This design was run with modified .lib files in place of the original ASAP7 PDK's. Gate delays, capacitances and power were changed (see the excerpt below), so these are not the results of the original ASAP7. The PDK's .lef, .gds and wire RC files are unchanged.

`config.mk`:
```
export PLATFORM = asap7
export DESIGN_NAME = udc_sequencer
export DESIGN_NICKNAME = d
export VERILOG_FILES = /design/src/rtl/udc_sequencer.sv
export SDC_FILE = /design/constraint.sdc
export NUM_CORES = 1
export LEC_CHECK = 0
export BUFFER_PORTS_ARGS = -buffer_cell BUFx2_ASAP7_75t_R
export CAP_MARGIN = 10
export CORE_MARGIN = 1
export CORE_UTILIZATION = 54
export CORNER = TC
export CTS_BUF_LIST = BUFx8_ASAP7_75t_R
export DETAILED_ROUTE_END_ITERATION = 10
export PLACE_DENSITY = 0.84
export REMOVE_ABC_BUFFERS = 1
export SETUP_SLACK_MARGIN = 2.0
export SLEW_MARGIN = 5
export SYNTH_ARGS = -nofsm -noshare
export SYNTH_HDL_FRONTEND = slang
export SYNTH_SLANG_ARGS = --single-unit
export TC_NLDM_LIB_FILES = /design/modified/asap7sc7p5t_AO_RVT_TT_nldm_211120.lib /design/modified/asap7sc7p5t_INVBUF_RVT_TT_nldm_220122.lib /design/modified/asap7sc7p5t_OA_RVT_TT_nldm_211120.lib /design/modified/asap7sc7p5t_SIMPLE_RVT_TT_nldm_211120.lib /design/modified/asap7sc7p5t_SEQ_RVT_TT_nldm_220123.lib
```
`constraint.sdc`:
```
# times in ps, capacitances in fF
create_clock -name clk -period 280 [get_ports clk]
set_input_delay 28 -clock clk [delete_from_list [all_inputs] [get_ports clk]]
set_output_delay 28 -clock clk [all_outputs]
set_load 3 [all_outputs]
```
`src/rtl/udc_sequencer.sv`:
```
// udc_sequencer: host-side sequencer that clears, programs, optionally verifies and runs an up/down counter
// Ports: clk, reset (async active-high); req with plr_in/ulr_in/llr_in/ccr_in from the host;
//   busy/done/err_code status (00 ok, 01 range, 10 readback mismatch, 11 timeout);
//   ncs/nwr/nrd/A1/A0/bus_dout/bus_oe/bus_din counter bus; udc_reset_n, start_out, ec counter control.
// Define UDC_READBACK_EN to read back and verify every written register before starting the counter.
module udc_sequencer #(
    parameter logic [15:0] TIMEOUT_CYCLES = 16'd4096
) (
    input  logic       clk,
    input  logic       reset,
    input  logic       req,
    input  logic [7:0] plr_in,
    input  logic [7:0] ulr_in,
    input  logic [7:0] llr_in,
    input  logic [7:0] ccr_in,
    output logic       busy,
    output logic       done,
    output logic [1:0] err_code,
    output logic       ncs,
    output logic       nwr,
    output logic       nrd,
    output logic       A1,
    output logic       A0,
    output logic [7:0] bus_dout,
    output logic       bus_oe,
    input  logic [7:0] bus_din,
    output logic       udc_reset_n,
    output logic       start_out,
    input  logic       ec
);
    typedef enum logic [2:0] {IDLE, CHECK, CLR, WR, RD, START, RUN, DONE} state_t;
    state_t      state;
    logic [7:0]  cap [4];
    logic [2:0]  step;
    logic [15:0] cnt;
    logic [1:0]  nxt;
    assign nxt = step[2:1] + 2'd1;
`ifndef UDC_READBACK_EN
    logic unused_din;
    assign unused_din = ^bus_din;
`endif
    always_ff @(posedge clk or posedge reset) begin
        if (reset) begin
            state       <= IDLE;
            busy        <= 1'b0;
            done        <= 1'b0;
            err_code    <= 2'b00;
            ncs         <= 1'b1;
            nwr         <= 1'b1;
            nrd         <= 1'b1;
            {A1, A0}    <= 2'b00;
            bus_dout    <= 8'h00;
            bus_oe      <= 1'b0;
            start_out   <= 1'b0;
            udc_reset_n <= 1'b0;
            cap         <= '{default: 8'h00};
            step        <= 3'd0;
            cnt         <= 16'd0;
        end else begin
            done      <= 1'b0;
            start_out <= 1'b0;
            case (state)
                IDLE: begin
                    udc_reset_n <= 1'b1;
                    if (req) begin
                        cap      <= '{plr_in, ulr_in, llr_in, ccr_in};
                        busy     <= 1'b1;
                        err_code <= 2'b00;
                        state    <= CHECK;
                    end
                end
                CHECK: begin
                    // cap order: 0 PLR, 1 ULR, 2 LLR, 3 CCR; a bad range ends before the bus is touched
                    if (cap[2] > cap[0] || cap[0] > cap[1]) begin
                        state    <= DONE;
                        done     <= 1'b1;
                        err_code <= 2'b01;
                    end else begin
                        state       <= CLR;
                        ncs         <= 1'b0;
                        udc_reset_n <= 1'b0;
                        step        <= 3'd0;
                    end
                end
                CLR: begin
                    step <= step + 3'd1;
                    if (step[0]) begin
                        // Counter reset release coincides with the PLR write strobe
                        udc_reset_n <= 1'b1;
                        state       <= WR;
                        step        <= 3'd0;
                        nwr         <= 1'b0;
                        bus_oe      <= 1'b1;
                        {A1, A0}    <= 2'b00;
                        bus_dout    <= cap[0];
                    end
                end
                WR: begin
                    // Even steps strobe, odd steps are gaps; address/data advance entering each strobe
                    step   <= step + 3'd1;
                    nwr    <= ~step[0];
                    bus_oe <= step[0];
                    if (step[0]) begin
                        {A1, A0} <= nxt;
                        bus_dout <= cap[nxt];
                    end
                    if (step == 3'd7) begin
                        nwr    <= 1'b1;
                        bus_oe <= 1'b0;
`ifdef UDC_READBACK_EN
                        state    <= RD;
                        step     <= 3'd0;
                        nrd      <= 1'b0;
                        {A1, A0} <= 2'b00;
`else
                        state     <= START;
                        start_out <= cap[3] != 8'h00;
`endif
                    end
                end
`ifdef UDC_READBACK_EN
                RD: begin
                    step <= step + 3'd1;
                    nrd  <= ~step[0];
                    if (step[0]) {A1, A0} <= nxt;
                    if (!step[0] && bus_din != cap[step[2:1]]) begin
                        state    <= DONE;
                        done     <= 1'b1;
                        err_code <= 2'b10;
                        nrd      <= 1'b1;
                        ncs      <= 1'b1;
                    end else if (step == 3'd7) begin
                        nrd       <= 1'b1;
                        state     <= START;
                        start_out <= cap[3] != 8'h00;
                    end
                end
`endif
                START: begin
                    cnt <= 16'd0;
                    if (cap[3] != 8'h00) state <= RUN;
                    else begin
                        state <= DONE;
                        done  <= 1'b1;
                        ncs   <= 1'b1;
                    end
                end
                RUN: begin
                    cnt <= cnt + 16'd1;
                    // ec takes priority over a timeout landing on the same cycle
                    if (ec || cnt + 16'd1 == TIMEOUT_CYCLES) begin
                        state    <= DONE;
                        done     <= 1'b1;
                        ncs      <= 1'b1;
                        err_code <= ec ? 2'b00 : 2'b11;
                    end
                end
                DONE: begin
                    busy  <= 1'b0;
                    state <= IDLE;
                end
                default: state <= IDLE;
            endcase
        end
    end
endmodule

```
`asap7_excerpts/config.mk`:
```
# From asap7/config.mk (excerpt)
# The design's config.mk overrides what is set with ?=.
export DONT_USE_CELLS          = *x1p*_ASAP7* *xp*_ASAP7*
export DONT_USE_CELLS          += SDF* ICG*
export PLACE_DENSITY ?= 0.60
export MIN_ROUTING_LAYER       ?= M2
export MIN_CLK_ROUTING_LAYER   ?= M4
export MAX_ROUTING_LAYER       ?= M7
```
`asap7_excerpts/tech.lef`:
```
# From asap7/lef/asap7_tech_1x_201209.lef (excerpt)
LAYER M1
  TYPE ROUTING ;
  DIRECTION VERTICAL ;
  PITCH 0.036 ;
  WIDTH 0.018 ;
END M1
LAYER M2
  TYPE ROUTING ;
  DIRECTION HORIZONTAL ;
  WIDTH 0.018 ;
  PITCH 0.045 0.036 ;
END M2
LAYER M3
  TYPE ROUTING ;
  DIRECTION VERTICAL ;
  PITCH 0.036 ;
  WIDTH 0.018 ;
END M3
LAYER M4
  TYPE ROUTING ;
  DIRECTION HORIZONTAL ;
  PITCH 0.048 ;
  WIDTH 0.024 ;
END M4
LAYER M5
  TYPE ROUTING ;
  DIRECTION VERTICAL ;
  PITCH 0.048 ;
  WIDTH 0.024 ;
END M5
LAYER M6
  TYPE ROUTING ;
  DIRECTION HORIZONTAL ;
  PITCH 0.064 ;
  WIDTH 0.032 ;
END M6
LAYER M7
  TYPE ROUTING ;
  DIRECTION VERTICAL ;
  PITCH 0.064 ;
  WIDTH 0.032 ;
  TYPE ROUTING ;
  DIRECTION VERTICAL ;
END M7
# From asap7/lef/asap7sc7p5t_28_R_1x_220121a.lef (excerpt)
SITE asap7sc7p5t
  CLASS CORE ;
  SIZE 0.054 BY 0.270 ;
END asap7sc7p5t
```
`asap7_excerpts/setRC.tcl`:
```
# From asap7/setRC.tcl (excerpt)
# kohm/um and fF/um, for estimates until the routed wires are extracted.
set_layer_rc -layer M2 -resistance 4.62311E-02 -capacitance 1.84542E-01
set_layer_rc -layer M3 -resistance 3.63251E-02 -capacitance 1.53955E-01
set_layer_rc -layer M4 -resistance 2.03083E-02 -capacitance 1.89434E-01
set_layer_rc -layer M5 -resistance 1.93005E-02 -capacitance 1.71593E-01
set_layer_rc -layer M6 -resistance 1.18619E-02 -capacitance 1.76146E-01
set_layer_rc -layer M7 -resistance 1.25311E-02 -capacitance 1.47030E-01
set_wire_rc -signal -resistance 3.23151E-02 -capacitance 1.73323E-01
set_wire_rc -clock -resistance 5.13971E-02 -capacitance 1.44549E-01
```
`asap7_excerpts/modified/cells.lib`:
```
/* modified .lib (not the original values) */
/* An excerpt, not the whole library; the values are the modified ones that the flow read. Cells:
   for some kinds of gate, the type with the most instances after synthesis of run 1. It also covers
   part of the worst setup path after layout of run 1. Delay tables are given for some arcs of that
   path, cut to the rows and columns near its slews and loads. Where several tables fit an arc's
   edges, the slowest sets its delay; tables that set no delay on this path are left out. Further
   tables are examples, with their first few index points only. All files have the units and
   conditions of the first. Other cells, attributes and tables are omitted. */
/* /design/modified/asap7sc7p5t_AO_RVT_TT_nldm_211120.lib (modified) */
library (asap7sc7p5t_AO_RVT_TT_nldm_211120) {
  delay_model : table_lookup;
  capacitive_load_unit (1,ff);
  leakage_power_unit : "1pW";
  time_unit : "1ps";
  voltage_unit : "1V";
  nom_voltage : 0.7;
  lu_table_template (delay_template_7x7_x1) {
    variable_1 : input_net_transition;
    variable_2 : total_output_net_capacitance;
  }
  power_lut_template (power_template_7x7_x1) {
    variable_1 : input_transition_time;
    variable_2 : total_output_net_capacitance;
  }
  cell (AO21x1_ASAP7_75t_R) {
    area : 0.08748;
    leakage_power () {
      value : 151.666;
    }
    pin (Y) {
      direction : output;
      function : "(A1 * A2) + (B)";
      max_capacitance : 46.08;
      internal_power () {
        related_pin : "B";
        when : "(!A1 * !A2)";
        rise_power (power_template_7x7_x1) {
          index_1 ("5, 10, 20");
          index_2 ("0.72, 1.44");
          values ( \
            "0.110168, 0.114587", \
            "0.105634, 0.109803", \
            "0.101191, 0.104705" \
          );
        }
      }
    }
    pin (A1) {
      direction : input;
      capacitance : 0.67279;
    }
    pin (A2) {
      direction : input;
      capacitance : 0.689724;
    }
    pin (B) {
      direction : input;
      capacitance : 0.690592;
    }
  }
  cell (AOI211x1_ASAP7_75t_R) {
    area : 0.17496;
    pin (Y) {
      direction : output;
      function : "(!A1 * !B * !C) + (!A2 * !B * !C)";
      max_capacitance : 46.08;
      timing () {
        related_pin : "C";
        timing_sense : negative_unate;
        timing_type : combinational;
        when : "(!A1 * A2 * !B)";
        cell_rise (delay_template_7x7_x1) {
          index_1 ("5, 10");
          index_2 ("0.72, 1.44");
          values ( \
            "12.5185, 16.9329", \
            "13.8404, 18.3178" \
          );
        }
      }
    }
    pin (A1) {
      direction : input;
      capacitance : 0.993836;
    }
    pin (A2) {
      direction : input;
      capacitance : 1.09512;
    }
    pin (B) {
      direction : input;
      capacitance : 1.06561;
    }
    pin (C) {
      direction : input;
      capacitance : 1.16667;
    }
  }
}
/* /design/modified/asap7sc7p5t_INVBUF_RVT_TT_nldm_220122.lib (modified) */
library (asap7sc7p5t_INVBUF_RVT_TT_nldm_211120) {
  lu_table_template (delay_template_7x7_x1) {
    variable_1 : input_net_transition;
    variable_2 : total_output_net_capacitance;
  }
  cell (BUFx2_ASAP7_75t_R) {
    area : 0.0729;
    leakage_power () {
      value : 145.976;
    }
    pin (Y) {
      direction : output;
      function : "A";
      max_capacitance : 92.16;
    }
    pin (A) {
      direction : input;
      capacitance : 0.603735;
    }
  }
  cell (BUFx3_ASAP7_75t_R) {
    area : 0.08748;
    pin (Y) {
      direction : output;
      function : "A";
      max_capacitance : 92.16;
      timing () {
        related_pin : "A";
        timing_sense : positive_unate;
        timing_type : combinational;
        cell_fall (delay_template_7x7_x1) {
          index_1 ("10, 20");
          index_2 ("2.88, 5.76, 11.52");
          values ( \
            "12.1342, 14.3509, 18.2878", \
            "14.2995, 16.504, 20.3409" \
          );
        }
      }
    }
    pin (A) {
      direction : input;
      capacitance : 0.711437;
    }
  }
  cell (INVx1_ASAP7_75t_R) {
    area : 0.04374;
    leakage_power () {
      value : 37.3459;
    }
    pin (Y) {
      direction : output;
      function : "!A";
      max_capacitance : 46.08;
      timing () {
        related_pin : "A";
        timing_sense : negative_unate;
        timing_type : combinational;
        cell_rise (delay_template_7x7_x1) {
          index_1 ("5, 10, 20");
          index_2 ("0.72, 1.44");
          values ( \
            "4.21336, 6.00316", \
            "5.30661, 7.0857", \
            "7.07185, 9.31385" \
          );
        }
      }
    }
    pin (A) {
      direction : input;
      capacitance : 0.564134;
    }
  }
}
/* /design/modified/asap7sc7p5t_OA_RVT_TT_nldm_211120.lib (modified) */
library (asap7sc7p5t_OA_RVT_TT_nldm_211120) {
  lu_table_template (delay_template_7x7_x1) {
    variable_1 : input_net_transition;
    variable_2 : total_output_net_capacitance;
  }
  power_lut_template (power_template_7x7_x1) {
    variable_1 : input_transition_time;
    variable_2 : total_output_net_capacitance;
  }
  cell (OA21x2_ASAP7_75t_R) {
    area : 0.10206;
    leakage_power () {
      value : 216.943;
    }
    pin (Y) {
      direction : output;
      function : "(A1 * B) + (A2 * B)";
      max_capacitance : 92.16;
      timing () {
        related_pin : "A2";
        timing_sense : positive_unate;
        timing_type : combinational;
        cell_fall (delay_template_7x7_x1) {
          index_1 ("5, 10, 20, 40");
          index_2 ("1.44, 2.88");
          values ( \
            "20.8996, 23.9386", \
            "22.0993, 25.148", \
            "24.8718, 27.9194", \
            "30.1682, 33.2334" \
          );
        }
      }
      internal_power () {
        related_pin : "B";
        when : "(!A1 * A2)";
        rise_power (power_template_7x7_x1) {
          index_1 ("5, 10, 20");
          index_2 ("1.44, 2.88");
          values ( \
            "0.137306, 0.143941", \
            "0.134378, 0.140814", \
            "0.13107, 0.13405" \
          );
        }
      }
    }
    pin (A1) {
      direction : input;
      capacitance : 0.521403;
    }
    pin (A2) {
      direction : input;
      capacitance : 0.549798;
    }
    pin (B) {
      direction : input;
      capacitance : 0.538295;
    }
  }
}
/* /design/modified/asap7sc7p5t_SIMPLE_RVT_TT_nldm_211120.lib (modified) */
library (asap7sc7p5t_SIMPLE_RVT_TT_nldm_211120) {
  lu_table_template (delay_template_7x7_x1) {
    variable_1 : input_net_transition;
    variable_2 : total_output_net_capacitance;
  }
  cell (AND2x2_ASAP7_75t_R) {
    area : 0.08748;
    leakage_power () {
      value : 184.237;
    }
    pin (Y) {
      direction : output;
      function : "(A * B)";
      max_capacitance : 92.16;
      timing () {
        related_pin : "A";
        timing_sense : positive_unate;
        timing_type : combinational;
        cell_rise (delay_template_7x7_x1) {
          index_1 ("5, 10, 20");
          index_2 ("1.44, 2.88");
          values ( \
            "12.3616, 14.6411", \
            "13.1322, 15.4048", \
            "14.6008, 16.8694" \
          );
        }
      }
    }
    pin (A) {
      direction : input;
      capacitance : 0.579991;
    }
    pin (B) {
      direction : input;
      capacitance : 0.631586;
    }
  }
  cell (MAJx2_ASAP7_75t_R) {
    area : 0.13122;
    leakage_power () {
      value : 275.297;
    }
    pin (Y) {
      direction : output;
      function : "(A * B) + (A * C) + (B * C)";
      max_capacitance : 92.16;
      timing () {
        related_pin : "A";
        timing_sense : positive_unate;
        timing_type : combinational;
        cell_rise (delay_template_7x7_x1) {
          index_1 ("5, 10");
          index_2 ("1.44, 2.88, 5.76");
          values ( \
            "21.8065, 25.676, 32.2461", \
            "23.2909, 27.1527, 33.7225" \
          );
        }
      }
    }
    pin (A) {
      direction : input;
      capacitance : 0.60957;
    }
    pin (B) {
      direction : input;
      capacitance : 1.15026;
    }
    pin (C) {
      direction : input;
      capacitance : 0.97819;
    }
  }
  cell (NAND2x1_ASAP7_75t_R) {
    area : 0.08748;
    leakage_power () {
      value : 74.8131;
    }
    pin (Y) {
      direction : output;
      function : "(!A) + (!B)";
      max_capacitance : 46.08;
      timing () {
        related_pin : "A";
        timing_sense : negative_unate;
        timing_type : combinational;
        cell_rise (delay_template_7x7_x1) {
          index_1 ("5, 10, 20");
          index_2 ("0.72, 1.44, 2.88");
          values ( \
            "8.40545, 10.8065, 15.4895", \
            "9.79493, 12.2747, 16.9421", \
            "12.7581, 15.1911, 19.9164" \
          );
        }
      }
    }
    pin (A) {
      direction : input;
      capacitance : 1.01989;
    }
    pin (B) {
      direction : input;
      capacitance : 1.02004;
    }
  }
  cell (NOR2x1_ASAP7_75t_R) {
    area : 0.08748;
    leakage_power () {
      value : 98.4754;
    }
    pin (Y) {
      direction : output;
      function : "(!A * !B)";
      max_capacitance : 46.08;
      timing () {
        related_pin : "A";
        timing_sense : negative_unate;
        timing_type : combinational;
        cell_rise (delay_template_7x7_x1) {
          index_1 ("5, 10");
          index_2 ("0.72, 1.44");
          values ( \
            "9.4011, 12.243", \
            "10.9242, 13.7885" \
          );
        }
      }
    }
    pin (A) {
      direction : input;
      capacitance : 1.36185;
    }
    pin (B) {
      direction : input;
      capacitance : 1.38336;
    }
  }
  cell (OR3x1_ASAP7_75t_R) {
    area : 0.08748;
    leakage_power () {
      value : 81.0049;
    }
    pin (Y) {
      direction : output;
      function : "(A) + (B) + (C)";
      max_capacitance : 46.08;
    }
    pin (A) {
      direction : input;
      capacitance : 0.567849;
    }
    pin (B) {
      direction : input;
      capacitance : 0.53094;
    }
    pin (C) {
      direction : input;
      capacitance : 0.531214;
    }
  }
  cell (OR4x1_ASAP7_75t_R) {
    area : 0.10206;
    pin (Y) {
      direction : output;
      function : "(A) + (B) + (C) + (D)";
      max_capacitance : 46.08;
      timing () {
        related_pin : "C";
        timing_sense : positive_unate;
        timing_type : combinational;
        cell_fall (delay_template_7x7_x1) {
          index_1 ("10, 20, 40");
          index_2 ("1.44, 2.88, 5.76");
          values ( \
            "33.2852, 38.6367, 47.5748", \
            "34.935, 40.272, 49.2186", \
            "38.0496, 43.3779, 52.3066" \
          );
        }
      }
    }
    pin (A) {
      direction : input;
      capacitance : 0.572328;
    }
    pin (B) {
      direction : input;
      capacitance : 0.529781;
    }
    pin (C) {
      direction : input;
      capacitance : 0.525866;
    }
    pin (D) {
      direction : input;
      capacitance : 0.544543;
    }
  }
  cell (TIEHIx1_ASAP7_75t_R) {
    area : 0.04374;
    leakage_power () {
      value : 0.771613;
    }
    pin (H) {
      direction : output;
      function : "1";
    }
  }
  cell (XNOR2x2_ASAP7_75t_R) {
    area : 0.16038;
    leakage_power () {
      value : 350.075;
    }
    pin (Y) {
      direction : output;
      function : "(A * B) + (!A * !B)";
      max_capacitance : 92.16;
      timing () {
        related_pin : "A";
        timing_sense : positive_unate;
        timing_type : combinational;
        when : "B";
        cell_rise (delay_template_7x7_x1) {
          index_1 ("5, 10");
          index_2 ("1.44, 2.88");
          values ( \
            "15.194, 17.7582", \
            "15.9951, 18.559" \
          );
        }
      }
    }
    pin (A) {
      direction : input;
      capacitance : 1.02129;
    }
    pin (B) {
      direction : input;
      capacitance : 0.987365;
    }
  }
}
/* /design/modified/asap7sc7p5t_SEQ_RVT_TT_nldm_220123.lib (modified) */
library (asap7sc7p5t_SEQ_RVT_TT_nldm_220123) {
  lu_table_template (delay_template_7x7) {
    variable_1 : input_net_transition;
    variable_2 : total_output_net_capacitance;
  }
  power_lut_template (passive_power_template_7x1) {
    variable_1 : input_transition_time;
  }
  cell (DFFASRHQNx1_ASAP7_75t_R) {
    area : 0.37908;
    leakage_power () {
      value : 435.718;
    }
    pin (QN) {
      direction : output;
      function : "IQN";
      max_capacitance : 46.08;
      timing () {
        related_pin : "CLK";
        timing_sense : non_unate;
        timing_type : rising_edge;
        cell_fall (delay_template_7x7) {
          index_1 ("5, 10, 20");
          index_2 ("0.72, 1.44, 2.88");
          values ( \
            "39.7604, 44.1811, 51.0842", \
            "41.0611, 45.492, 52.3985", \
            "43.6128, 48.0448, 54.9527" \
          );
        }
      }
    }
    pin (CLK) {
      direction : input;
      capacitance : 0.481415;
      internal_power () {
        when : "(!D * !RESETN * !SETN * !QN)";
        rise_power (passive_power_template_7x1) {
          index_1 ("5, 10, 20");
          values ( \
            "0.299056, 0.295801, 0.290335" \
          );
        }
      }
    }
    pin (D) {
      direction : input;
      capacitance : 0.584146;
    }
    pin (RESETN) {
      direction : input;
      capacitance : 0.769382;
    }
    pin (SETN) {
      direction : input;
      capacitance : 1.12263;
    }
    ff (IQN,IQNN) {
      clear : "!SETN";
      clocked_on : "CLK";
      next_state : "!D";
      preset : "!RESETN";
    }
  }
}
```
(results with the modified .lib)
== After elaboration in Yosys (flattened, before gate mapping) ==
Index checks and enable logic that the tools add are counted.
Storage, ports and cells
  register bits after elaboration: 73
  input bits: 44
  output and inout bits: 20
  logic and storage cells: 107
Operators by class
  add/sub/neg operators: 3
  magnitude comparators: 3
  eq/ne operators: 16
  multiplexer cells: 45
  bitwise gates (word level): 2
  reductions and logical operators: 20
Operator list (count)
  2-to-1 mux 8 bit: 4
  case mux 16 bit (2 select lines): 1
  2-to-1 mux 3 bit: 7
  case mux 3 bit (6 select lines): 1
  adder 16 x 1 -> 16 bit, second input constant: 1
  binary-select mux 8 bit (select 2 bit): 1
  equality test 16 x 13 -> 1 bit, second input constant: 1
  > comparator 8 bit: 2
  2-to-1 mux 1 bit: 16
  != test 2 bit, second input constant: 8
  case mux 8 bit (2 select lines): 1
  equality test 3 bit, second input constant: 4
  AND reduction 4 bit: 3
  nonzero test 3 bit: 4
  case mux 1 bit (2 select lines): 5
  case mux 1 bit (3 select lines): 3
  case mux 3 bit (3 select lines): 1
  2-to-1 mux 2 bit: 4
  AND reduction 2 bit: 4
  nonzero test 8 bit: 1
  equality test 3 x 2 -> 1 bit, second input constant: 2
  case mux 2 bit (3 select lines): 1
  AND reduction 3 bit: 2
  nonzero test 2 bit: 3
  other kinds (8): 9

== Logic depth before layout (Yosys ltp) ==
Gate-level depths: netlist of run 1.
  word-level depth: 7
  gate-level depth with buffers: 9
  mapped depth without buffers: 7

== Worst setup path before layout of run 1 ==
OpenSTA, ideal clock, no wires.
  path kind: flip-flop to flip-flop
  from: reg cnt[0]
  to: reg state[0]
  setup time: 20.8 ps
  data arrival time: 261.3 ps
  data required time: 259.2 ps
  slack: -2.1 ps
  cell stages (with the launch flop): 10
  path buffers: 2
  clock period less this slack: 282.1 ps
  path through: DFFASRHQNx1 -> OR4x1 -> BUFx3 -> OR3x1 -> OA21x2 -> OR5x1 -> OA22x2 -> BUFx6f -> OR3x1 -> AOI22x1
Between the ends
  word-level cells in the longest chain between the ends: 5
Ends and longest elaborated chain
  start, declared: line 35  | logic [15:0] cnt;
  start signal, assigned: line 149  | cnt <= cnt + 16'd1;
  adder 16 x 1 -> 16 bit: line 151  | if (ec || cnt + 16'd1 == TIMEOUT_CYCLES) begin
  equality test 16 x 13 -> 1 bit: line 151
  logical OR 1 bit: line 151
  != test 2 bit (no source line)
  AND reduction 4 bit (no source line)
  end signal, assigned: line 152  | state <= DONE;
  end signal, assigned: line 160  | state <= IDLE;
  end signal, assigned: line 162  | default: state <= IDLE;
  end, declared: line 32  | state_t state;
No other way between the ends.
A chain may end at the register's enable or synchronous reset.

== Worst setup path after layout of run 1 ==
  from: reg cnt[2]
  to: reg err_code[0]
Between the ends
  word-level cells in the longest chain between the ends: 5
Ends and longest elaborated chain
  adder 16 x 1 -> 16 bit: line 151
  equality test 16 x 13 -> 1 bit: line 151
  logical OR 1 bit: line 151
  != test 2 bit (no source line)
  AND reduction 4 bit (no source line)
  end signal, assigned: line 155  | err_code <= ec ? 2'b00 : 2'b11;
  end, declared: line 18  | output logic [1:0] err_code,
No other way between the ends.

== The excerpt's cells in the synthesized netlist of run 1 ==
Cells by type
  DFFASRHQNx1: count 73, area of all instances 27.673 µm²
  INVx1: count 60, area of all instances 2.624 µm²
  AO21x1: count 50, area of all instances 4.374 µm²
  OA21x2: count 46, area of all instances 4.695 µm²
  NAND2x1: count 34, area of all instances 2.974 µm²
  BUFx2: count 25, area of all instances 1.822 µm²
  OR3x1: count 22, area of all instances 1.925 µm²
  XNOR2x2: count 14, area of all instances 2.245 µm²
  AND2x2: count 11, area of all instances 0.962 µm²
  NOR2x1: count 11, area of all instances 0.962 µm²
  OR4x1: count 7, area of all instances 0.714 µm²
  MAJx2: count 4, area of all instances 0.525 µm²
  AOI211x1: count 3, area of all instances 0.525 µm²
  BUFx3: count 1, area of all instances 0.087 µm²
  TIEHIx1: count 1, area of all instances 0.044 µm²
  other types (22): count 101, area of all instances 12.058 µm²
  total: count 463, area of all instances 64.210 µm²

== Worst setup path after layout of run 1, arc by arc ==
Extracted parasitics: loads include the wires, and delays are computed at the effective capacitance, not at the whole load.
Launch
  path kind: flip-flop to flip-flop
  clock arrival at the launching flip-flop: 30.6 ps
Arc by arc
  DFFASRHQNx1: timing arc CLK -> QN, edge in and out rise -> fall, wire delay to the input 0.0 ps, input slew 8.7 ps, fanout 2, load capacitance 1.51 fF, arc delay 45.4 ps
  OR4x1: timing arc C -> Y, edge in and out fall -> fall, wire delay to the input 0.1 ps, input slew 21.4 ps, fanout 5, load capacitance 3.49 fF, arc delay 42.1 ps
  OR3x1: timing arc A -> Y, edge in and out fall -> fall, wire delay to the input 0.6 ps, input slew 27.6 ps, fanout 3, load capacitance 2.25 fF, arc delay 31.3 ps
  OA21x2: timing arc A2 -> Y, edge in and out fall -> fall, wire delay to the input 0.1 ps, input slew 18.6 ps, fanout 3, load capacitance 2.07 fF, arc delay 25.8 ps
  OR5x1: timing arc C -> Y, edge in and out fall -> fall, wire delay to the input 0.1 ps, input slew 12.3 ps, fanout 1, load capacitance 0.57 fF, arc delay 35.4 ps
  OA22x2: timing arc B1 -> Y, edge in and out fall -> fall, wire delay to the input 0.0 ps, input slew 11.9 ps, fanout 3, load capacitance 3.34 fF, arc delay 28.5 ps
  BUFx3: timing arc A -> Y, edge in and out fall -> fall, wire delay to the input 0.4 ps, input slew 16.6 ps, fanout 3, load capacitance 3.25 fF, arc delay 13.7 ps
  AOI211x1: timing arc C -> Y, edge in and out fall -> rise, wire delay to the input 0.2 ps, input slew 7.4 ps, fanout 1, load capacitance 1.15 fF, arc delay 15.8 ps
  AOI221x1: timing arc C -> Y, edge in and out rise -> fall, wire delay to the input 0.1 ps, input slew 33.2 ps, fanout 1, load capacitance 1.06 fF, arc delay 21.0 ps
End of the path
  data arrival time: 291.4 ps
  data required time: 303.8 ps
  slack: 12.3 ps

(results with the modified .lib)
==> impl_metrics.csv, run 1 <==
group,metric,value,unit
clock_network,clk_pin_slew_worst_paths,9,ps
logic_synthesis,synth-seq-cells,73,
route,dr_total_vias,4780,
place,hpwl,961,um
place,place_worst_setup_slack,11.6,ps
timing,fin_crit,268,ps
timing,setup_viol,0,
logic_synthesis,synth.cell_area,64.2,um2
place,routabilityCongestion,0.572,
clock_network,cts.sinks,73,
timing,setup_slack,12.3,ps
route,vias_per_cell,6.90,
final_layout,finalCoreUtilization,65.6,%
flow_run,maxCapViolCount,0,
grt,grt_pass1_vias,4498,
clock_network,cts_hold_buf,0,
final_layout,drive_gt1_share,33.6,%
worst_setup_path,crit_arrival,291,ps
final_layout,fill_cells,608,
worst_setup_path,timing.rr.end,"err_code[0]",
clock_network,cts_setup_buffers,0,
worst_setup_path,rrSetupSlack,12,ps
route,drtPass1Iterations,4,
power_and_ir_drop,combPwrFrac,54.2,%
worst_setup_path,critPathLaunchType,"flip-flop",
grt,grt_max_degree,31,
logic_synthesis,yosysWarnings,1,
timing,slew_headroom,66.6,%
place,portBuffers,54,
grt,grt_use_total,9.69,%
floorplan,start_util,54.8,%
worst_setup_path,endpoint_kind,"flip-flop",
floorplan,ioPinCount,64,
timing,finalCritPeriodShare,95.6,%
timing,slew_viol_final,0,
clock_network,insertion_delay,32,ps
clock_network,cts_resized,0,
route,ant_nets,0,
floorplan,fp.dieArea,167,um2
logic_synthesis,post_synth.cell_area_avg,0.139,um2
floorplan,fp.dieH,12.9,um
grt,overflow,0,
route,wl_m2,442,um
timing,max_slew.worst_pin.slew,107,ps
worst_setup_path,r2r_cells,8,
power_and_ir_drop,p_per_area,24300,nW/um2
logic_synthesis,synth_cell_type_count,37,
logic_synthesis,synthCells,463,
power_and_ir_drop,pwr-share-seq,34.5,%
timing,fmaxAchievable,3740,MHz
clock_network,cts-root-buf,"BUFx8",
final_layout,antenna-diode-count,0,
final_layout,fin_nets,653,
power_and_ir_drop,switchingPower,0.780,mW
clock_network,cts_tree,"done",
route,wl_m3,614,um
route,wl_per_cell,1.80,um
logic_synthesis,synth_top_area_share,43.1,%
clock_network,cts_buffers,9,
clock_network,clk_path_buf_depth,2,
route,wl_m4,148,um
timing,timing.hold.ws,10.7,ps
worst_setup_path,crit_slowest_cell,"DFFASRHQNx1",
worst_setup_path,required,304,ps
power_and_ir_drop,leakage,64.9,nW
power_and_ir_drop,p_clk_share,11.3,%
route,drc_errors,0,
timing,rsz0062_at_grt,"false",
floorplan,fp.coreArea,117,um2
place,placed_cells,678,
worst_setup_path,max_stage_delay,45,ps
floorplan,rows,40,
logic_synthesis,yosysSeqAreaShare,43.1,%
grt,grt_pass1_wl,2.09,mm
worst_setup_path,r2r_start,"cnt[2]",
worst_setup_path,path_max_fanout,5,
timing,finClkSkew,2.32,ps
route,drt-initial-drc-count,133,
run_status,status,"finished, final reports clean",
floorplan,die_w,12.9,um
worst_setup_path,crit_type,"reg -> reg",
final_layout,area_delta_synth_final,19.8,%
hold_path,hold_class,"in -> async",
power_and_ir_drop,ir_worst_vdd,0.0101,V
timing,hold_viol_final,0,
logic_synthesis,synthTopCellsByArea,"DFFASRHQNx1 (43%), OA21x2 (7.3%), AO21x1 (6.8%), NAND2x1 (4.6%), OAI21x1 (4.4%)",
worst_setup_path,crit_chain,"OR4x1 -> OR3x1 -> OA21x2 -> OR5x1 -> OA22x2 -> BUFx3 -> AOI211x1 -> AOI221x1",
clock_network,htree_num_levels,3,
logic_synthesis,yosys.area.top_type,"DFFASRHQNx1",
final_layout,final-instance-count-excl-fill,693,
power_and_ir_drop,swShare,41.8,%
route,wirelength,1.25,mm
power_and_ir_drop,internal_power,1.08,mW
## layout by cell type, fill, tap and decap left out, types with 2 or more instances in the layout
cell / n
AND5x1: 4
OA21x2: 46
OR4x1: 7
INVx1: 60
AND3x1: 9
BUFx8: 11
AO22x1: 5
BUFx2: 54
AO21x1: 50
OR2x2: 8
DFFASRHQNx1: 73
OAI21x1: 24
INVx3: 2
MAJx2: 4
OAI22x1: 4
NAND2x1: 34
BUFx3: 35
TIEHIx1: 74
NOR3x1: 2
NOR2x1: 11
AOI22x1: 2
OA211x2: 13
AND2x2: 11
AO32x1: 8
OR3x1: 22
XNOR2x2: 14
AOI21x1: 9
AOI211x1: 3
AND4x1: 3
## power groups by stage
stage	registers, mW	clock network, mW	logic (mW)
2_1_floorplan	0.672	0	0.791
3_3_place_gp	0.645	0	0.986
6_report	0.643	0.211	1.01
3_5_place_dp	0.648	0	1.01
5_1_grt	0.652	0.222	1.06
4_1_cts	0.643	0.212	1.01
## worst max-delay path by stage
stage                  endpoint  cells after the start  slack, ps      from
floorplan           err_code[1]                      4        -45  state[2]
global placement       state[0]                      7         13    cnt[3]
detailed placement     state[0]                      7         12    cnt[3]
CTS                    state[0]                      7         13    cnt[2]
global route        err_code[0]                      8          4    cnt[3]
finish              err_code[0]                      8         12    cnt[2]
## routing by layer
layer  global-route usage, %  vias to the layer above  share of wire, %
M1                         -                     1813                 -
M2                      22.2                     2581                35
M3                      19.5                      332                49
M4                      2.86                       54                12
M5                      3.28                        0               3.5
M6                         0                        0                 0
M7                         0                        -                 0
## synth_stat cells
library cell,instances
AND4x1,3
AO21x1,50
AO32x1,8
OR3x1,22
AND3x1,9
NOR3x1,2
OR5x1,1
NOR2x1,11
OR4x1,7
XOR2x2,1
OR5x2,1
INVx1,60
AOI211x1,3
BUFx3,1
OAI22x1,4
MAJx2,4
OR2x4,1
AOI21x1,9
DFFASRHQNx1,73
TIEHIx1,1
AO211x2,1
AND2x2,11
OR2x2,8
AND5x1,4
OA21x2,46
AO31x2,1
NAND3x1,1
OAI21x1,24
BUFx6f,1
NAND2x1,34
AOI221x1,1
OA22x2,1
BUFx2,25
XNOR2x2,14
AOI22x1,2
OA211x2,13
AO22x1,5
## state kept, by name, indices dropped and copies added, names as in the netlist
signal,count
bus_dout,8
cnt,16
A0,1
step,3
A1,1
cap,32
state,3
nwr,1
udc_reset_n,1
bus_oe,1
ncs,1
start_out,1
err_code,2
busy,1
done,1
## critical path, delay by kind of cell, from the launching register on
kind,cells,cell delay (ps)
and+or+nand+nor,3,109
AOI/OAI and AO/OA,4,91
DFF,1,45
buffers and inverters,1,14
## final cells by class
cell class / count / area (um2) / area share (%)
sequential: 73 / 27.7 / 36.0
tap: 80 / 2.33 / 3.03
inverter: 60 / 2.64 / 3.43
tie: 74 / 3.24 / 4.21
multi-input combinational: 302 / 31.8 / 41.4
clock buffer: 11 / 1.92 / 2.50
clock inverter: 4 / 0.277 / 0.360
timing repair buffer: 89 / 7.00 / 9.10
## through the flow
stage	cell area [um2]	total power [mW]	setup TNS, ps
after floorplan	65.3	1.46	-807
after global placement	74.7	1.63	0
after detailed placement	74.7	1.65	0
after CTS	76.9	1.86	0
after global routing	76.9	1.93	0
final	76.9	1.86	0
## logic make-up after synthesis
family                     synth area share (%)
adders and majority gates                 0.817
AOI/OAI and AO/OA                          28.4
DFF                                        43.1
other                                    0.0681
xor gates and xnor gates                   3.75
and+or+nand+nor                            16.6
buffers and inverters                      7.29
Power figures use the tool's default switching activity.
==> run 2, diff against run 1 <==
- CORE_UTILIZATION: 54 -> 45
- PLACE_DENSITY: 0.84 -> 0.76
- RECOVER_POWER: not set -> 25
(results with the modified .lib)
==> run 2 against run 1 <==
Against the previous run:
- via count is 0.25% higher
- final cell count grew 1.3%
- count of clock-buffer cells in the layout up 1
- largest cell class unchanged
- power increased by 0.25%
- global-route usage decreased by 1.4 points
- hold slack improved by 3.5 ps
==> impl_metrics.csv, run 2 (same netlist as run 1, synthesis figures left out) <==
group,metric,value,unit
run_status,status,"finished, final reports clean",
final_layout,layout_commonest_cell,"TIEHIx1",
worst_setup_path,cp-startpoint,"cnt[3]",
final_layout,antenna-diode-count,0,
place,portBuffers,54,
final_layout,fill_cells,707,
grt,grt_max_degree,51,
grt,overflow,0,
grt,grt_pass1_wl,2.10,mm
clock_network,cts.sinks,73,
timing,slew_headroom,57.1,%
worst_setup_path,max_stage_delay,46,ps
timing,fin_crit,271,ps
clock_network,cts_tree,"done",
place,routabilityCongestion,0.555,
timing,max_slew.worst_pin.slew,137,ps
clock_network,insertion_delay,32,ps
grt,grt_use_total,8.31,%
worst_setup_path,r2r_cells,7,
route,ant_nets,0,
route,wl_per_cell,1.81,um
final_layout,drive_gt1_share,33.6,%
clock_network,clk_pin_slew_worst_paths,9,ps
route,drc_errors,0,
power_and_ir_drop,ir_worst_vdd,0.00522,V
worst_setup_path,crit_type,"reg -> reg",
route,dr_total_vias,4792,
floorplan,fp.coreArea,138,um2
clock_network,cts_setup_buffers,0,
timing,finClkSkew,2.43,ps
flow_run,maxCapViolCount,0,
timing,rsz0062_at_grt,"false",
worst_setup_path,path_max_fanout,5,
floorplan,start_util,46.6,%
floorplan,ioPinCount,64,
final_layout,fin_nets,655,
worst_setup_path,r2r_start,"cnt[3]",
timing,setup_slack,9.04,ps
timing,slew_viol_final,0,
floorplan,die_w,13.9,um
floorplan,rows,43,
route,drtPass1Iterations,4,
floorplan,fp.dieArea,194,um2
worst_setup_path,timing.rr.end,"state[0]",
power_and_ir_drop,power,1.87,mW
clock_network,cts_resized,0,
floorplan,fp.dieH,13.9,um
clock_network,cts_hold_buf,0,
power_and_ir_drop,p_per_area,24200,nW/um2
timing,tns,0,ps
route,vias_per_cell,6.83,
worst_setup_path,crit_arrival,286,ps
final_layout,layout_common_cells,"TIEHIx1 (74), DFFASRHQNx1 (73), INVx1 (62)",
clock_network,htree_num_levels,3,
worst_setup_path,rrSetupSlack,9,ps
route,wirelength,1.27,mm
grt,grt_pass1_vias,4503,
final_layout,top_regs,"cap x32, cnt x16, bus_dout x8",
hold_path,hold_class,"in -> reg",
final_layout,largest_register_ffs,32,
worst_setup_path,cp-endpoint,"state[0]",
final_layout,area_delta_synth_final,20.5,%
clock_network,clk_path_buf_depth,2,
worst_setup_path,crit_chain,"OR4x1 -> OR3x1 -> OR4x1 -> AO21x1 -> OA22x2 -> OR3x1 -> AOI22x1",
worst_setup_path,crit_slowest_cell,"DFFASRHQNx1",
timing,finalCritPeriodShare,96.8,%
worst_setup_path,endpoint_kind,"flip-flop",
route,drt-initial-drc-count,137,
clock_network,cts-root-buf,"BUFx8",
timing,hold_viol_final,0,
worst_setup_path,critPathLaunchType,"flip-flop",
timing,fmaxAchievable,3690,MHz
place,hpwl,956,um
worst_setup_path,required,295,ps
power_and_ir_drop,leakage,65.5,nW
timing,timing.hold.ws,14.2,ps
place,place_worst_setup_slack,9.26,ps
timing,setup_viol,0,
final_layout,regMostFlops,"cap",
clock_network,cts_buffers,9,
[run 2: cell count changes in the layout (fill, tap and decap cells not counted)]
cell	before	now
INVx1	60	62
BUFx2	54	55
BUFx3	35	36
BUFx8	11	12
INVx2	1	0
INVx3	2	1
[run 2: report_power, final]
part	internal, mW	switching, mW	leakage (nW)	total [mW]
Combinational	0.460	0.549	43.0	1.01
Clock	0.105	0.114	3.23	0.218
Sequential	0.527	0.115	19.2	0.642
Total	1.09	0.777	65.5	1.87
[run 2: worst min-delay path by stage]
stage / to / cells past startpoint / slack (ps) / start
5_1_grt: cap[31] / 2 / 12 / plr_in[7]
6_report: cap[17] / 2 / 14 / ulr_in[1]
3_5_place_dp: cnt[15] / 2 / 41 / reset
2_1_floorplan: cap[0] / 1 / 39 / ccr_in[0]
3_3_place_gp: cnt[15] / 2 / 41 / reset
4_1_cts: cnt[15] / 2 / 9 / reset
[run 2: layout make-up]
type / instances / area [um2] / share of cell area [%]
timing repair buffer: 91 / 7.16 / 9.25
tap: 86 / 2.51 / 3.24
clock inverter: 4 / 0.248 / 0.320
inverter: 60 / 2.62 / 3.39
multi-input combinational: 302 / 31.8 / 41.1
sequential: 73 / 27.7 / 35.8
tie: 74 / 3.24 / 4.18
clock buffer: 12 / 2.10 / 2.71
[run 2: critical path: cells and delay by family (launching register included)]
kind / cells / cell delay, ps
flip-flops: 1 / 46
AO/OA/AOI/OAI: 3 / 73
AND/OR/NAND/NOR: 4 / 134
[run 2: per-stage QoR]
stage                     instance area (um2)  utilization, %  instances
after global routing                     77.4            56.1        702
after floorplan                          65.3               -        509
after global placement                   75.0            54.4        686
after CTS                                77.4            56.1        702
after detailed placement                 75.0            54.4        686
final                                    77.4            56.1        702
[run 2: layer usage]
layer	vias up	GRT usage (%)	routed length, um
M6	0	0	0
M5	0	2.45	33
M7	-	0	0
M1	1818	-	-
M2	2645	18.8	477
M4	38	2.88	127
M3	291	16.6	630
==> run 3, diff against run 2 <==
- CTS_CLUSTER_DIAMETER: not set -> 40
- PLACE_DENSITY: 0.76 -> 0.68
(results with the modified .lib)
==> run 3 against run 2 <==
Against the previous run:
- non-clock buffer count shrank 3
- wire length grew 3.4%
- final cell count shrank 0.43%
- sequential share of layout area grew 0.23 points
- power shrank 0.67%
==> impl_metrics.csv, run 3 (same netlist as run 1, synthesis figures left out) <==
group,metric,value,unit
final_layout,antenna-diode-count,0,
worst_setup_path,crit_chain,"OR4x1 -> OR3x1 -> OA21x2 -> OR5x1 -> OA22x2 -> BUFx3 -> INVx1 -> AO32x1",
floorplan,die_w,13.9,um
flow_run,maxCapViolCount,0,
final_layout,fill_cells,779,
place,hpwl,988,um
final_layout,drive_gt1_share,33.1,%
clock_network,cts_buffers,9,
place,place_worst_setup_slack,3.84,ps
final_layout,area_delta_synth_final,19.7,%
final_layout,regMostFlops,"cap",
power_and_ir_drop,ir_worst_vdd,0.00571,V
place,placed_cell_area,74.7,um2
timing,finalCritPeriodShare,96.4,%
grt,overflow,0,
run_status,status,"finished, final reports clean",
power_and_ir_drop,leakage,64.4,nW
final_layout,fin_nets,652,
timing,setup_viol,0,
final_layout,finalCoreUtilization,55.7,%
grt,grt_max_degree,44,
timing,rsz0062_at_grt,"false",
final_layout,layout_commonest_cell,"TIEHIx1",
place,routabilityCongestion,0.566,
hold_path,hold_start,"plr_in[1]",
worst_setup_path,crit_type,"reg -> reg",
final_layout,seqCellArea,27.7,um2
route,drtPass1Iterations,2,
route,dr_total_vias,4763,
power_and_ir_drop,power,1.86,mW
grt,grt_use_total,8.55,%
route,vias_per_cell,6.81,
clock_network,clk_path_buf_depth,2,
worst_setup_path,rrSetupSlack,10,ps
timing,slew_viol_final,0,
worst_setup_path,crit_arrival,285,ps
hold_path,hold_class,"in -> reg",
worst_setup_path,worst_path_dominant_cell_family,"simple AND/OR/NAND/NOR gates",
timing,finClkSkew,1.81,ps
grt,grt_pass1_wl,2.13,mm
timing,timing.hold.ws,14.4,ps
power_and_ir_drop,p_per_area,24200,nW/um2
clock_network,cts_tree,"done",
worst_setup_path,path_max_fanout,5,
worst_setup_path,max_stage_delay,51,ps
clock_network,cts-root-buf,"BUFx8",
route,wl_per_cell,1.88,um
final_layout,final_area,76.9,um2
place,portBuffers,54,
timing,fin_crit,270,ps
grt,grt_pass1_vias,4459,
timing,fmaxAchievable,3710,MHz
worst_setup_path,crit_slowest_cell,"DFFASRHQNx1",
clock_network,clk_pin_slew_worst_paths,10,ps
floorplan,start_util,46.6,%
route,wirelength,1.31,mm
final_layout,largest_register_ffs,32,
worst_setup_path,required,296,ps
hold_path,hold_path_end,"cap[25]",
final_layout,layout_common_cells,"TIEHIx1 (74), DFFASRHQNx1 (73), INVx1 (63)",
worst_setup_path,path_buf_inv,2,
timing,max_slew.worst_pin.slew,202,ps
floorplan,fp.coreArea,138,um2
worst_setup_path,critPathLaunchType,"flip-flop",
floorplan,rows,43,
timing,hold_viol_final,0,
timing,slew_headroom,37.0,%
floorplan,fp.dieH,13.9,um
final_layout,top_regs,"cap x32, cnt x16, bus_dout x8",
route,drc_errors,0,
worst_setup_path,r2r_start,"cnt[2]",
worst_setup_path,endpoint_kind,"flip-flop",
worst_setup_path,r2r_cells,8,
floorplan,fp.dieArea,194,um2
route,drt-initial-drc-count,83,
clock_network,htree_num_levels,3,
hold_path,hold_depth,2,
route,ant_nets,0,
clock_network,cts.sinks,73,
floorplan,ioPinCount,64,
final_layout,multi_input_area,31.8,um2
timing,setup_slack,10.2,ps
worst_setup_path,timing.rr.end,"err_code[1]",
clock_network,insertion_delay,31,ps
==> run 3: cell count changes in the layout (fill, tap and decap cells not counted) <==
cell	previous run	this run
BUFx3	36	33
BUFx8	12	10
INVx1	62	63
INVx3	1	2
==> run 3: power by group <==
part | internal (mW) | switching, mW | leakage (nW)
logic | 0.459 | 0.549 | 42.4
clock network | 0.0905 | 0.115 | 2.80
registers | 0.527 | 0.116 | 19.2
total | 1.08 | 0.780 | 64.4
==> run 3: routing by layer <==
layer / wire length [um] / up-vias / track usage (%)
M5: 34 / 0 / 2.45
M2: 486 / 2640 / 19.3
M7: 0 / - / 0
M3: 662 / 270 / 17.3
M1: - / 1812 / -
M6: 0 / 0 / 0
M4: 129 / 41 / 2.80
==> run 3: worst register-to-register path, stage delays in order, from the launching register on <==
cell and delay [ps]:
DFFASRHQNx1 51, OR4x1 40, OR3x1 31, OA21x2 25, OR5x1 35, OA22x2 28
BUFx3 14, INVx1 5, AO32x1 25
==> run 3: worst max path at each step <==
stage | from | end | cells past startpoint
6_report | cnt[2] | err_code[1] | 8
3_5_place_dp | cnt[2] | state[0] | 7
5_1_grt | cnt[2] | state[0] | 7
4_1_cts | cnt[2] | err_code[1] | 8
3_3_place_gp | cnt[2] | state[0] | 7
2_1_floorplan | state[2] | err_code[1] | 4
==> run 3: layout make-up <==
cell class | instances | share of cell area, %
Tie cell | 74 | 4.21
Sequential cell | 73 | 36.0
Clock buffer | 10 | 2.28
Timing Repair Buffer | 88 | 8.97
Multi-Input combinational cell | 302 | 41.4
Tap cell | 86 | 3.26
Inverter | 60 | 3.41
Clock inverter | 6 | 0.474
==> run 3: repair_timing <==
action | 4_1_cts | 5_1_grt
hold buffers | 0 | 0
setup buffers | 0 | 1
endpoints found under the setup margin | 0 | 3
resized for setup | 0 | 0
==> run 3: metrics by stage <==
step	std cells	setup TNS, ps
detailed placement	682	0
finish	699	0
global placement	682	0
floorplan	509	-807
CTS	698	0
global route	699	0
